==> config.mk <==
export PLATFORM = asap7
export DESIGN_NAME = multi_state_monitor
export DESIGN_NICKNAME = d
export VERILOG_FILES = /design/src/rtl/multi_state_monitor_pkg.sv /design/src/rtl/multi_state_monitor_channel.sv /design/src/rtl/multi_state_monitor.sv
export SDC_FILE = /design/constraint.sdc
export NUM_CORES = 1
export LEC_CHECK = 0
export BUFFER_PORTS_ARGS = -buffer_cell BUFx2_ASAP7_75t_R
export CAP_MARGIN = 0
export CORE_UTILIZATION = 44
export CORNER = WC
export CTS_CLUSTER_SIZE = 24
export DETAILED_ROUTE_END_ITERATION = 16
export SYNTH_ARGS = -nofsm -noshare
export SYNTH_HDL_FRONTEND = slang
export SYNTH_SLANG_ARGS = --single-unit
==> constraint.sdc <==
# times in ps, capacitances in fF
create_clock -name i_clk -period 1220 [get_ports i_clk]
set_clock_uncertainty 10 [all_clocks]
set_input_delay 244 -clock i_clk [delete_from_list [all_inputs] [get_ports i_clk]]
set_output_delay 244 -clock i_clk [all_outputs]
set_load 2 [all_outputs]
==> src/rtl/multi_state_monitor_pkg.sv <==
// ----------------------------------------------------------------------------
// multi_state_monitor_pkg
// Shared types and elaboration-time helpers for the multi-channel transient
// monitor.
//   state_t      : per-channel FSM encoding (ST_IDLE = 0, ST_HOLD = 1)
//   clog2_min1() : ceil(log2(n)), never less than 1 (select port width)
//   cnt_w_ok()   : true when the largest hold-off load fits in the counter
// ----------------------------------------------------------------------------
package multi_state_monitor_pkg;

    typedef enum logic {
        ST_IDLE = 1'b0,
        ST_HOLD = 1'b1
    } state_t;

    function automatic int clog2_min1(input int n);
        int r;
        r = 0;
        while ((1 << r) < n) r = r + 1;
        return (r < 1) ? 1 : r;
    endfunction

    // Largest load is (2^compare_w - 1) * scale; it must be representable
    // in cnt_w bits or long hold-offs would silently wrap.
    function automatic bit cnt_w_ok(input int compare_w, input int scale,
                                    input int cnt_w);
        longint max_load;
        max_load = ((longint'(1) << compare_w) - 1) * longint'(scale);
        return (cnt_w > 0) && (cnt_w < 63) && (max_load < (longint'(1) << cnt_w));
    endfunction

endpackage

==> src/rtl/multi_state_monitor_channel.sv <==
// ----------------------------------------------------------------------------
// state_monitor_channel
// One monitored line: synchroniser, invalid-edge detector, IDLE/HOLD FSM with
// retriggerable hold-off counter, sticky fault flag and saturating event count.
// Ports:
//   i_clk, i_reset   clock, synchronous active-high reset
//   i_signal         raw asynchronous line
//   i_polarity       0 = rising edge invalid, 1 = falling edge invalid
//   i_enable         channel enable; low forces IDLE and suppresses events
//   i_hold_load      hold-off length in cycles (shared, precomputed)
//   i_clear          clears fault and event count
//   o_valid          1 = not in hold-off (registered)
//   o_fault          sticky invalid-edge flag
//   o_evt_cnt        saturating invalid-edge count
// ----------------------------------------------------------------------------
module state_monitor_channel
    import multi_state_monitor_pkg::*;
#(
    parameter int CNT_W       = 18,
    parameter int SYNC_STAGES = 2,
    parameter int EVT_W       = 8
) (
    input  logic             i_clk,
    input  logic             i_reset,
    input  logic             i_signal,
    input  logic             i_polarity,
    input  logic             i_enable,
    input  logic [CNT_W-1:0] i_hold_load,
    input  logic             i_clear,
    output logic             o_valid,
    output logic             o_fault,
    output logic [EVT_W-1:0] o_evt_cnt
);

    if (SYNC_STAGES < 2) begin : g_sync_check
        $error("state_monitor_channel: SYNC_STAGES must be >= 2");
    end

    localparam logic [EVT_W-1:0] EVT_MAX = '1;

    logic [SYNC_STAGES-1:0] r_sync;
    logic                   r_prev;
    state_t                 r_state;
    logic [CNT_W-1:0]       r_count;
    logic                   r_valid;
    logic                   r_fault;
    logic [EVT_W-1:0]       r_evt;

    logic w_s;
    logic w_inv;

    assign w_s   = r_sync[SYNC_STAGES-1];
    // Invalid edge: a change whose new level is the opposite of the polarity bit.
    assign w_inv = i_enable & (w_s ^ r_prev) & (w_s == ~i_polarity);

    // NOTE: reset is sampled on the clock edge, so every register, including
    // the synchroniser, sits inside the reset branch of one clocked block.
    always_ff @(posedge i_clk) begin
        if (i_reset) begin
            r_sync  <= '0;
            r_prev  <= 1'b0;
            r_state <= ST_IDLE;
            r_count <= '0;
            r_valid <= 1'b1;
            r_fault <= 1'b0;
            r_evt   <= '0;
        end else begin
            // NOTE: non-blocking assignments here so every register sees the
            // previous-cycle values regardless of statement order.
            r_sync <= {r_sync[SYNC_STAGES-2:0], i_signal};
            // Prev keeps tracking while disabled so re-enabling sees no false edge.
            r_prev <= w_s;

            if (!i_enable) begin
                r_state <= ST_IDLE;
                r_valid <= 1'b1;
                r_count <= i_hold_load;
            end else begin
                case (r_state)
                    ST_IDLE: begin
                        r_count <= i_hold_load;
                        if (w_inv) begin
                            r_state <= ST_HOLD;
                            r_valid <= 1'b0;
                        end
                    end
                    ST_HOLD: begin
                        if (w_inv) begin
                            r_count <= i_hold_load;
                        end else if (r_count == '0) begin
                            r_state <= ST_IDLE;
                            r_valid <= 1'b1;
                        end else begin
                            r_count <= r_count - CNT_W'(1);
                        end
                    end
                endcase
            end

            // Set wins over a simultaneous clear.
            if (w_inv)        r_fault <= 1'b1;
            else if (i_clear) r_fault <= 1'b0;

            // Clear and event together leave a count of one.
            if (i_clear)                      r_evt <= w_inv ? EVT_W'(1) : '0;
            else if (w_inv && r_evt != EVT_MAX) r_evt <= r_evt + EVT_W'(1);
        end
    end

    assign o_valid   = r_valid;
    assign o_fault   = r_fault;
    assign o_evt_cnt = r_evt;

endmodule

==> src/rtl/multi_state_monitor.sv <==
// ----------------------------------------------------------------------------
// multi_state_monitor
// N-channel transient monitor. Each channel drops its valid flag for a
// programmable, retriggerable hold-off after an invalid-direction edge.
// Note: s/p reset to 0, so a line held high with polarity 0 yields one
// detected edge after reset release; this is intentional and not masked.
// Ports:
//   i_clk, i_reset   clock, synchronous active-high reset
//   i_signal         N_CH asynchronous monitored lines
//   i_polarity       per-channel invalid-edge select
//   i_enable         per-channel enable
//   i_compare        shared hold-off length in SCALE units
//   i_clear          per-channel fault/event-count clear
//   i_sel            channel select for o_evt_cnt
//   o_valid          per-channel valid (registered)
//   o_fault          per-channel sticky fault
//   o_all_valid      AND of o_valid over enabled channels
//   o_evt_cnt        event count of channel i_sel
// ----------------------------------------------------------------------------
module multi_state_monitor
    import multi_state_monitor_pkg::*;
#(
    parameter int N_CH        = 4,
    parameter int COMPARE_W   = 4,
    parameter int SCALE       = 10000,
    parameter int CNT_W       = 18,
    parameter int SYNC_STAGES = 2,
    parameter int EVT_W       = 8,
    localparam int SEL_W      = clog2_min1(N_CH)
) (
    input  logic                 i_clk,
    input  logic                 i_reset,
    input  logic [N_CH-1:0]      i_signal,
    input  logic [N_CH-1:0]      i_polarity,
    input  logic [N_CH-1:0]      i_enable,
    input  logic [COMPARE_W-1:0] i_compare,
    input  logic [N_CH-1:0]      i_clear,
    input  logic [SEL_W-1:0]     i_sel,
    output logic [N_CH-1:0]      o_valid,
    output logic [N_CH-1:0]      o_fault,
    output logic                 o_all_valid,
    output logic [EVT_W-1:0]     o_evt_cnt
);

    if (!cnt_w_ok(COMPARE_W, SCALE, CNT_W)) begin : g_cnt_w_check
        $error("multi_state_monitor: CNT_W too small for (2^COMPARE_W-1)*SCALE");
    end
    if (N_CH < 1 || N_CH > 8) begin : g_n_ch_check
        $error("multi_state_monitor: N_CH must be in 1..8");
    end

    // Shared load value, truncated to the counter width.
    logic [CNT_W-1:0] w_hold_load;
    assign w_hold_load = CNT_W'(i_compare) * CNT_W'(SCALE);

    logic [EVT_W-1:0] w_evt [N_CH];

    for (genvar g = 0; g < N_CH; g++) begin : g_ch
        state_monitor_channel #(
            .CNT_W      (CNT_W),
            .SYNC_STAGES(SYNC_STAGES),
            .EVT_W      (EVT_W)
        ) u_ch (
            .i_clk      (i_clk),
            .i_reset    (i_reset),
            .i_signal   (i_signal[g]),
            .i_polarity (i_polarity[g]),
            .i_enable   (i_enable[g]),
            .i_hold_load(w_hold_load),
            .i_clear    (i_clear[g]),
            .o_valid    (o_valid[g]),
            .o_fault    (o_fault[g]),
            .o_evt_cnt  (w_evt[g])
        );
    end

    // Disabled channels count as valid, so no enables gives 1.
    assign o_all_valid = &(o_valid | ~i_enable);

    // NOTE: default assignment first so the mux cannot infer a latch.
    always_comb begin
        o_evt_cnt = '0;
        for (int i = 0; i < N_CH; i++) begin
            if (i_sel == SEL_W'(i)) o_evt_cnt = w_evt[i];
        end
    end

endmodule

==> results of run 1 <==
==> final timing paths <==
kind                                          start                               endpoint  slack (ps)
setup / recovery                           i_sel[1]                           o_evt_cnt[1]         458
hold / removal    g_ch[3].u_ch.r_sync[0]$_SDFF_PP0_      g_ch[3].u_ch.r_sync[1]$_SDFF_PP0_          62
hold reg to reg   g_ch[3].u_ch.r_sync[0]$_SDFF_PP0_      g_ch[3].u_ch.r_sync[1]$_SDFF_PP0_          62
setup reg to reg  g_ch[1].u_ch.r_sync[1]$_SDFF_PP0_  g_ch[1].u_ch.r_count[10]$_SDFFE_PP0P_         731
==> flip-flops by register name, summed over array words and instances, names as in the netlist <==
register / count
g_ch.u_ch.r_count: 72
g_ch.u_ch.o_fault: 4
g_ch.u_ch.o_valid: 4
g_ch.u_ch.r_sync: 8
g_ch.u_ch.o_evt_cnt: 32
g_ch.u_ch.r_state: 4
g_ch.u_ch.r_prev: 4
==> layout by cell type, fill, tap and decap left out, types with 3 or more instances in the layout <==
| cell type | count |
|---|---|
| DFFHQNx1_ASAP7_75t_R | 128 |
| OA211x2_ASAP7_75t_R | 45 |
| XNOR2x2_ASAP7_75t_R | 36 |
| OA21x2_ASAP7_75t_R | 42 |
| BUFx10_ASAP7_75t_R | 20 |
| NAND2x1_ASAP7_75t_R | 42 |
| BUFx24_ASAP7_75t_R | 4 |
| AND5x2_ASAP7_75t_R | 3 |
| OR2x2_ASAP7_75t_R | 17 |
| AND2x2_ASAP7_75t_R | 36 |
| AOI21x1_ASAP7_75t_R | 17 |
| AOI211x1_ASAP7_75t_R | 7 |
| INVx1_ASAP7_75t_R | 67 |
| OR3x1_ASAP7_75t_R | 26 |
| OR5x1_ASAP7_75t_R | 7 |
| AND4x2_ASAP7_75t_R | 3 |
| AO21x1_ASAP7_75t_R | 44 |
| NOR3x1_ASAP7_75t_R | 6 |
| AND3x1_ASAP7_75t_R | 53 |
| XOR2x2_ASAP7_75t_R | 9 |
| AND4x1_ASAP7_75t_R | 26 |
| BUFx2_ASAP7_75t_R | 44 |
| BUFx4f_ASAP7_75t_R | 3 |
| OAI21x1_ASAP7_75t_R | 21 |
| OR4x1_ASAP7_75t_R | 12 |
| OA22x2_ASAP7_75t_R | 3 |
| NOR2x1_ASAP7_75t_R | 52 |
| AO32x1_ASAP7_75t_R | 17 |
| AND5x1_ASAP7_75t_R | 12 |
==> layer usage <==
metal  GRT usage  vias up
M7             0        -
M6             0        0
M5       0.01720        0
M4       0.02164       32
M3        0.1776      307
M2        0.1871     3956
M1             -     2837
==> per-stage QoR <==
| step | cells | total power, mW | utilization |
|---|---|---|---|
| 2_1_floorplan | 831 | 0.1368 | - |
| 3_3_place_gp | 900 | 0.1389 | 0.4433 |
| 5_1_grt | 932 | 0.2696 | 0.4709 |
| 3_5_place_dp | 900 | 0.1393 | 0.4433 |
| 6_report | 932 | 0.2634 | 0.4709 |
| 4_1_cts | 932 | 0.2644 | 0.4709 |
==> critical path, cell delays in order <==
cell and delay [ps]:
BUFx2_ASAP7_75t_R 99, NAND2x1_ASAP7_75t_R 29, OA211x2_ASAP7_75t_R 62, AO21x1_ASAP7_75t_R 35, BUFx2_ASAP7_75t_R 33
==> cells by family after synthesis <==
logic type                 after synthesis  share of synthesized area
AOI/OAI and AO/OA                      203                     0.2144
DFF                                    128                     0.3539
buffers and inverters                  155                    0.08987
and+or+nand+nor                        299                     0.2721
xor gates and xnor gates                45                    0.06844
adders and majority gates                1                   0.001244
==> report_power, final <==
group | leakage, nW | internal, mW | switching (mW) | total [mW]
clock network | 136 | 0.0867 | 0.0400 | 0.127
registers | 346 | 0.102 | 0.00373 | 0.106
logic | 911 | 0.0158 | 0.0142 | 0.0309
total | 1390 | 0.204 | 0.0579 | 0.263
==> cell type report <==
| cell class | count | area share |
|---|---|---|
| multi-input combinational | 548 | 0.5240 |
| sequential | 128 | 0.3335 |
| clock buffer | 30 | 0.05744 |
| tap | 114 | 0.02970 |
| timing repair buffer | 42 | 0.02735 |
| inverter | 68 | 0.02670 |
| clock inverter | 2 | 0.001303 |
==> impl_metrics.csv, run 1 <==
group,metric,value,unit
clock_tree,cts_resized,0,
min_path,min_path_type,"flip-flop to flip-flop",
clock_tree,clk_pin_slew,23,ps
worst_setup_path,worstPathRequired,966,ps
timing,drv_slew,0,
synth,synth_area_leaders,"DFFHQNx1_ASAP7_75t_R, BUFx2_ASAP7_75t_R, XNOR2x2_ASAP7_75t_R, OA211x2_ASAP7_75t_R, AND3x1_ASAP7_75t_R",
synth,library_cell_with_the_highest_instance_count_after_synthesis,"DFFHQNx1_ASAP7_75t_R",
timing,worst_slack,458.2,ps
global_routing,grt_util_all_layers,0.08345,
synth,synth_ff_type,"DFFHQNx1_ASAP7_75t_R",
clock_tree,tritoncts,"built",
detailed_routing,routedLengthm2,849,um
pwr,power_leakage,1393,nW
detailed_routing,vias,7132,
detailed_routing,routed-wl-m4,132,um
synth,synth.top_cells.by_count,"DFFHQNx1_ASAP7_75t_R, BUFx2_ASAP7_75t_R, INVx1_ASAP7_75t_R",
synth,async_reset_ff_frac,0,
timing,setup_tns,0,ps
clock_tree,tritoncts_sinks,128,
cells_and_area,numnets_final,829,
worst_setup_path,critPathKind,"primary input to output port",
die,dieHeight,17.48,um
detailed_routing,avgRoutedWirePerCell,2.234,um
worst_setup_path,ff2ff_path_depth,6,
cells_and_area,regArea,37.32,um^2
die,die_w,17.48,um
placement,gpl.final_weighted_congestion,0.5340,
clock_tree,cts_buffer_depth,2,
detailed_routing,routed.top_layer,"M5",
synth,synthesis.instances,831,
placement,portBuffers,40,
cells_and_area,area_of_all_placed_cells_without_fillers,111.9,um^2
min_path,min_path_cells,1,
synth,mean_post_synth_cell_area,0.1269,um^2
job,cap_violations,0,
timing,timing.final.hold_violations,0,
global_routing,gr_ovfl_total,0,
global_routing,vias_in_the_first_global_route,6667,
detailed_routing,post_drt_via_cell_ratio,7.652,
global_routing,grt_first_pass_wirelength,3267,um
placement,place_worst_setup_slack,460.3,ps
pwr,power_per_cell_area,2353,nW/um^2
cells_and_area,num_antenna_cells,0,
cells_and_area,post_route_cells_drive_above_1_share,0.3350,
detailed_routing,routed_wirelength,2082,um
worst_setup_path,critical_path.startpoint_type,"primary input",
synth,yosys_warnings,1,
synth,ys_seq_elements,128,
detailed_routing,dr_wl_m3,1071,um
synth,synth_seq_area_share,0.3539,
worst_setup_path,critPathMaxFanout,32,
worst_setup_path,cp_data_arrival_time,508,ps
detailed_routing,first_iter_violations,137,
timing,maximum_achievable_frequency,1.313,GHz
synth,synth_top_area_share,0.3539,
worst_setup_path,end_kind,"output port",
die,number_of_primary_i_o_pins,41,
timing,tightestPinTransition,231.8,ps
die,standard_cell_rows,57,
die,start_util,0.4437,
synth,synth.cell_area,105.5,um^2
die,core,237.7,um^2
cells_and_area,area_growth,6.139,%
timing,setup_viol,0,
synth,yosysUniqueCellTypes,38,
pwr,irDropWorstVdd,932.3,uV
clock_tree,cts.hold.buffers_added,0,
detailed_routing,dr.pass1.iters,3,
placement,post-dp-hpwl,1513,um
timing,grt_setup_unrepaired,"no",
timing,timing.final.crit_period,761.8,ps
clock_tree,clk-insertion-delay-late,126,ps
clock_tree,clockRootBuffer,"BUFx4_ASAP7_75t_R",
timing,timing.max_slew.rel_slack,0.2756,
synth,synth.net_count,855,
global_routing,grt_start_max_net_pins,42,
die,fp.dieArea,305.6,um^2
detailed_routing,final_routed_drc_violation_total,0,
clock_tree,cts-htree-levels,4,
cells_and_area,multi_input_area,58.66,um^2
placement,placement.cell_area,105.4,um^2
timing,fin_crit_share,0.6244,
status,outcome,"complete, no violations",
detailed_routing,ant_nets,0,
clock_tree,clock_buffers_created_by_tritoncts,17,
synth,cell_type_with_the_largest_total_area_after_synthesis,"DFFHQNx1_ASAP7_75t_R",
cells_and_area,fillerInstances,1153,
timing,timing.hold.ws,62.44,ps
clock_tree,post-cts-setup-buffer-count,0,
Power figures use the tool's default switching activity.
==> inputs of run 2 (changes only) <==
Clock period 1220 ps to 710 ps, I/O delays scaled along.
==> impl_metrics.csv, run 2 (synthesis results as in run 1) <==
group,metric,value,unit
timing,timing.final.crit_period,553.1,ps
detailed_routing,ant_nets,0,
placement,placed_cells_incl_taps,900,
clock_tree,cts_resized,0,
die,fp.dieArea,305.6,um^2
timing,setup_tns,0,ps
worst_setup_path,critical_path.startpoint_type,"primary input",
clock_tree,cts-htree-levels,4,
cells_and_area,layoutNonFillerInstCount,932,
clock_tree,clockRootBuffer,"BUFx4_ASAP7_75t_R",
min_path,min_path_type,"primary input to flip-flop",
timing,timing.final.hold_violations,0,
detailed_routing,avgRoutedWirePerCell,2.220,um
pwr,irDropWorstVdd,1706,uV
global_routing,grt_first_pass_wirelength,3272,um
worst_setup_path,cp_data_arrival_time,401,ps
worst_setup_path,critPathKind,"primary input to output port",
timing,timing.hold.ws,35.46,ps
clock_tree,clk-insertion-delay-late,124,ps
cells_and_area,num_antenna_cells,0,
timing,drv_slew,0,
cells_and_area,layout_common_cells,"DFFHQNx1_ASAP7_75t_R, INVx1_ASAP7_75t_R, AND3x1_ASAP7_75t_R, NOR2x1_ASAP7_75t_R, OA211x2_ASAP7_75t_R",
timing,timing.max_slew.rel_slack,0.2752,
timing,setup_viol,0,
job,cap_violations,0,
clock_tree,tritoncts_sinks,128,
timing,worst_slack,156.9,ps
placement,post-dp-hpwl,1497,um
cells_and_area,numnets_final,829,
placement,place_worst_setup_slack,156.6,ps
worst_setup_path,critPathMaxFanout,32,
timing,maximum_achievable_frequency,1.808,GHz
status,outcome,"complete, no violations",
detailed_routing,final_routed_drc_violation_total,0,
global_routing,gr_ovfl_total,0,
die,standard_cell_rows,57,
worst_setup_path,end_kind,"output port",
clock_tree,clk_pin_slew,22,ps
timing,grt_setup_unrepaired,"no",
die,dieHeight,17.48,um
clock_tree,cts.hold.buffers_added,0,
die,number_of_primary_i_o_pins,41,
global_routing,grt_util_all_layers,0.08330,
clock_tree,cts_buffer_depth,2,
cells_and_area,largest_register,"g_ch.u_ch.r_count",
cells_and_area,post_route_cells_drive_above_1_share,0.3350,
detailed_routing,dr.pass1.iters,4,
placement,portBuffers,40,
pwr,power_per_cell_area,3951,nW/um^2
detailed_routing,post_drt_via_cell_ratio,7.766,
cells_and_area,area_growth,5.807,%
die,die_w,17.48,um
detailed_routing,first_iter_violations,129,
timing,fin_crit_share,0.7790,
pwr,power_leakage,1385,nW
timing,tightestPinTransition,231.9,ps
global_routing,vias_in_the_first_global_route,6661,
clock_tree,clock_buffers_created_by_tritoncts,17,
cells_and_area,number_of_flip_flops_under_the_largest_register_name,72,
clock_tree,post-cts-setup-buffer-count,0,
placement,gpl.final_weighted_congestion,0.5569,
cells_and_area,layout_commonest_cell,"DFFHQNx1_ASAP7_75t_R",
detailed_routing,vias,7238,
die,start_util,0.4437,
worst_setup_path,worstPathRequired,558,ps
global_routing,grt_start_max_net_pins,42,
detailed_routing,routed_wirelength,2069,um
die,core,237.7,um^2
clock_tree,tritoncts,"built",
-- run 2: critical path, cell delays in order --
cell	delay [ps]
BUFx2_ASAP7_75t_R	98
NAND2x1_ASAP7_75t_R	27
OA211x2_ASAP7_75t_R	61
AO21x1_ASAP7_75t_R	36
BUFx2_ASAP7_75t_R	34
-- run 2: cell type report --
| class | count | area, um^2 |
|---|---|---|
| Fill cell | 1183 | 126.1 |
| Clock buffer | 26 | 5.599 |
| Inverter | 68 | 2.989 |
| Timing Repair Buffer | 42 | 3.091 |
| Multi-Input combinational cell | 548 | 58.66 |
| Tap cell | 114 | 3.324 |
| Sequential cell | 128 | 37.32 |
| Clock inverter | 6 | 0.5978 |
-- run 2: final timing paths --
path,start,slack (ps),end,depth (start not counted)
worst max-delay path,i_sel[1],157,o_evt_cnt[1],5
worst min-delay path,i_clear[1],35,g_ch[1].u_ch.o_evt_cnt[7]$_SDFFE_PP0P_,2
worst max register to register,g_ch[1].u_ch.r_count[3]$_SDFFE_PP0P_,222,g_ch[1].u_ch.r_count[13]$_SDFFE_PP0P_,5
worst min register to register,g_ch[0].u_ch.r_sync[0]$_SDFF_PP0_,57,g_ch[0].u_ch.r_sync[1]$_SDFF_PP0_,1
-- run 2: where the power goes --
part	internal (mW)	leakage, nW	switching (mW)
clock network	0.134	127	0.0735
registers	0.174	346	0.00634
logic	0.0272	912	0.0245
-- run 2: layer usage --
metal | GRT usage | wire, um | vias up
M1 | - | - | 2837
M2 | 0.1950 | 851 | 4030
M3 | 0.1707 | 1041 | 335
M4 | 0.02073 | 141 | 36
M5 | 0.01773 | 35 | 0
M6 | 0 | 0 | 0
M7 | 0 | 0 | -
-- run 2: metrics by stage --
stage | area (um^2) | power (mW) | utilization
floorplan | 105.5 | 0.2341 | -
global placement | 105.4 | 0.2380 | 0.4434
detailed placement | 105.4 | 0.2386 | 0.4434
CTS | 111.6 | 0.4427 | 0.4695
global route | 111.6 | 0.4511 | 0.4695
finish | 111.6 | 0.4409 | 0.4695
==> inputs of run 3 (changes only) <==
Settings changed: ABC_AREA from default to 1.
Clock period 710 ps to 450 ps, I/O delays scaled along.
==> impl_metrics.csv, run 3 <==
group,metric,value,unit
timing,grt_setup_unrepaired,"yes",
worst_setup_path,regToRegEndpoint,"g_ch[1].u_ch.o_valid$_SDFFE_PP1P_",
timing,maximum_achievable_frequency,2.248,GHz
synth,yosysUniqueCellTypes,35,
synth,synth_ff_type,"DFFHQNx1_ASAP7_75t_R",
detailed_routing,avgRoutedWirePerCell,1.833,um
clock_tree,clk-insertion-delay-late,124,ps
cells_and_area,post_route_cells_drive_above_1_share,0.2877,
synth,synth_seq_area_share,0.3071,
timing,tightestPinTransition,138.5,ps
min_path,min_path_cells,3,
cells_and_area,fillerInstances,1434,
timing,fin_crit_share,0.9886,
synth,synth_top_area_share,0.3071,
job,cap_violations,0,
die,standard_cell_rows,61,
cells_and_area,largest_register,"g_ch.u_ch.r_count",
worst_setup_path,worstPathRequired,350,ps
pwr,post-layout-total-power,732.6,uW
placement,portBuffers,40,
die,core,273.0,um^2
cells_and_area,area_growth,14.22,%
pwr,power_leakage,1668,nW
timing,timing.final.crit_period,444.9,ps
worst_setup_path,end_kind,"output port",
worst_setup_path,crit_path_buf_inv_count,2,
die,die_w,18.62,um
worst_setup_path,timing.critical_path.max_delay_family,"flip-flops",
worst_setup_path,delay_of_the_slowest_critical_path_stage,87,ps
detailed_routing,post_drt_via_cell_ratio,6.544,
detailed_routing,ant_nets,0,
detailed_routing,final_routed_drc_violation_total,0,
synth,library_cell_with_the_highest_instance_count_after_synthesis,"NAND2x1_ASAP7_75t_R",
status,outcome,"complete, no violations",
cells_and_area,layout_common_cells,"NAND2x1_ASAP7_75t_R, NOR2x1_ASAP7_75t_R, DFFHQNx1_ASAP7_75t_R, INVx1_ASAP7_75t_R, BUFx2_ASAP7_75t_R",
min_path,min_path_type,"primary input to flip-flop",
placement,post-dp-hpwl,1743,um
pwr,power_per_cell_area,5278,nW/um^2
worst_setup_path,r2r_setup_slack,10,ps
worst_setup_path,cp_data_arrival_time,345,ps
timing,timing.max_slew.rel_slack,0.5671,
clock_tree,clockRootBuffer,"BUFx4_ASAP7_75t_R",
detailed_routing,first_iter_violations,103,
timing,setup_tns,0,ps
synth,cell_type_with_the_largest_total_area_after_synthesis,"DFFHQNx1_ASAP7_75t_R",
synth,synth.cell_area,121.5,um^2
min_path,min-delay-start,"i_clear[2]",
global_routing,grt_util_all_layers,0.08326,
worst_setup_path,worstPathCellList,"INVx2, AO221x1, OA22x2, BUFx6f",
pwr,share_of_total_power_in_combinational_logic,0.165,
synth,synth.top_cells.by_count,"NAND2x1_ASAP7_75t_R, NOR2x1_ASAP7_75t_R, DFFHQNx1_ASAP7_75t_R",
worst_setup_path,critical_path.startpoint_type,"flip-flop",
pwr,irDropWorstVdd,2096,uV
min_path,worst_hold_path.endpoint,"g_ch[2].u_ch.o_evt_cnt[0]$_SDFFE_PP0P_",
pwr,netSwitchingFraction,0.2676,
global_routing,grt_start_max_net_pins,21,
clock_tree,tritoncts_sinks,128,
clock_tree,cts-htree-levels,4,
die,number_of_primary_i_o_pins,41,
timing,drv_slew,0,
die,start_util,0.4451,
pwr,switchingPower,196.0,uW
timing,setup_viol,0,
die,dieHeight,18.62,um
pwr,p_clk_frac,0.444,
placement,gpl.final_weighted_congestion,0.5357,
global_routing,gr_ovfl_total,0,
worst_setup_path,crit_path_top_delay_cell,"DFFHQNx1_ASAP7_75t_R",
synth,synthesis.instances,1004,
worst_setup_path,critPathKind,"flip-flop to output port",
synth,mean_post_synth_cell_area,0.1211,um^2
detailed_routing,routed_wirelength,2288,um
worst_setup_path,ff2ff_path_depth,11,
synth,yosys_warnings,1,
cells_and_area,number_of_flip_flops_under_the_largest_register_name,72,
timing,timing.final.hold_violations,0,
synth,async_reset_ff_frac,0,
die,fp.dieArea,346.7,um^2
clock_tree,tritoncts,"built",
cells_and_area,num_antenna_cells,0,
synth,ys_seq_elements,128,
synth,synth.net_count,1028,
cells_and_area,layout_commonest_cell,"NAND2x1_ASAP7_75t_R",
detailed_routing,dr.pass1.iters,4,
synth,synth_area_leaders,"DFFHQNx1_ASAP7_75t_R, NAND2x1_ASAP7_75t_R, NOR2x1_ASAP7_75t_R, OAI21x1_ASAP7_75t_R, AOI21x1_ASAP7_75t_R",
global_routing,grt_first_pass_wirelength,3720,um
pwr,cell_internal_pwr,534.9,uW
clock_tree,cts_buffer_depth,2,
clock_tree,clock_buffers_created_by_tritoncts,17,
clock_tree,clk_pin_slew,24,ps
detailed_routing,vias,8167,
worst_setup_path,r2r_start,"g_ch[1].u_ch.o_valid$_SDFFE_PP1P_",
global_routing,vias_in_the_first_global_route,7839,
cells_and_area,numnets_final,1137,
worst_setup_path,critPathMaxFanout,2,
pwr,sequentialPowerShare,0.390,
## run 3: cell types whose count changed after synthesis, sizes merged, moves of 14 or more
cell    change
OAI21      +49
NAND2     +129
AND4       -21
AO21       -14
AO32       -17
BUF        -46
OR3        -14
AOI211     +20
XNOR2      -20
AOI21      +42
NOR2       +90
AND5       -15
INV        +58
OA211      -45
## run 3: cell type report
cell class,instances,area [um^2],share of cell area
Inverter,126,5.934,0.04275
Multi-Input combinational cell,709,75.52,0.5441
Clock buffer,25,5.526,0.03981
Tap cell,122,3.558,0.02563
Timing Repair Buffer,131,10.32,0.07436
Sequential cell,128,37.32,0.2689
Clock inverter,7,0.6269,0.004516
## run 3: timing repair
action | CTS | global route
pin swaps | 1 | 8
hold endpoints to repair | 7 | 0
endpoints found under the setup margin | 8 | 19
resized for setup | 12 | 14
hold buffers | 5 | 0
setup buffers | 20 | 15
## run 3: how the worst max path moves through the flow
stage	cells after the start	end	from
after floorplan	8	g_ch[0].u_ch.r_count[9]$_SDFFE_PP0P_	g_ch[0].u_ch.r_count[0]$_SDFFE_PP0P_
after detailed placement	7	g_ch[2].u_ch.r_count[0]$_SDFFE_PP0P_	i_polarity[2]
final	4	o_evt_cnt[3]	g_ch[0].u_ch.o_evt_cnt[3]$_SDFFE_PP0P_
after global placement	7	g_ch[2].u_ch.r_count[3]$_SDFFE_PP0P_	i_polarity[2]
after CTS	4	o_evt_cnt[0]	g_ch[1].u_ch.o_evt_cnt[0]$_SDFFE_PP0P_
after global routing	4	o_evt_cnt[0]	g_ch[0].u_ch.o_evt_cnt[0]$_SDFFE_PP0P_
## run 3: worst min-delay path, stage by stage
cell                 delay [ps]
BUFx2_ASAP7_75t_R            35
OAI21x1_ASAP7_75t_R          22
AOI21x1_ASAP7_75t_R          13
## run 3: cell families (layout without fill, tap and decap cells)
group	after synthesis	after routing	share of synthesized area
XOR/XNOR	33	33	0.04355
flip-flops	128	128	0.3071
AND/OR/NAND/NOR	440	440	0.3433
AO/OA/AOI/OAI	236	236	0.2328
buffers and inverters	167	289	0.07318
## run 3: power by group through the flow
stage | registers, mW | logic (mW) | clock network [mW]
finish | 0.286 | 0.121 | 0.325
global route | 0.287 | 0.128 | 0.338
CTS | 0.286 | 0.121 | 0.328
detailed placement | 0.294 | 0.119 | 0
global placement | 0.294 | 0.119 | 0
floorplan | 0.294 | 0.0990 | 0
## run 3: stage by stage
stage                     cell area (um^2)  hold WS, ps  setup slack (ps)  std cells    util
after global placement               129.3        62.56             19.79       1178  0.4734
final                                138.8        7.943             5.131       1248  0.5084
after detailed placement             129.3        62.42             18.45       1178  0.4734
after floorplan                      121.5        61.70             20.30       1004       -
after global routing                 138.8        2.544            -12.04       1248  0.5084
after CTS                            137.3        5.044            -1.773       1233  0.5028
## run 3: per-layer routing
layer,vias up,global-route usage,wire length [um]
M7,-,0,0
M5,0,0.01497,32
M4,35,0.02073,120
M6,0,0,0
M3,209,0.1744,1155
M1,3452,-,-
M2,4471,0.1941,980
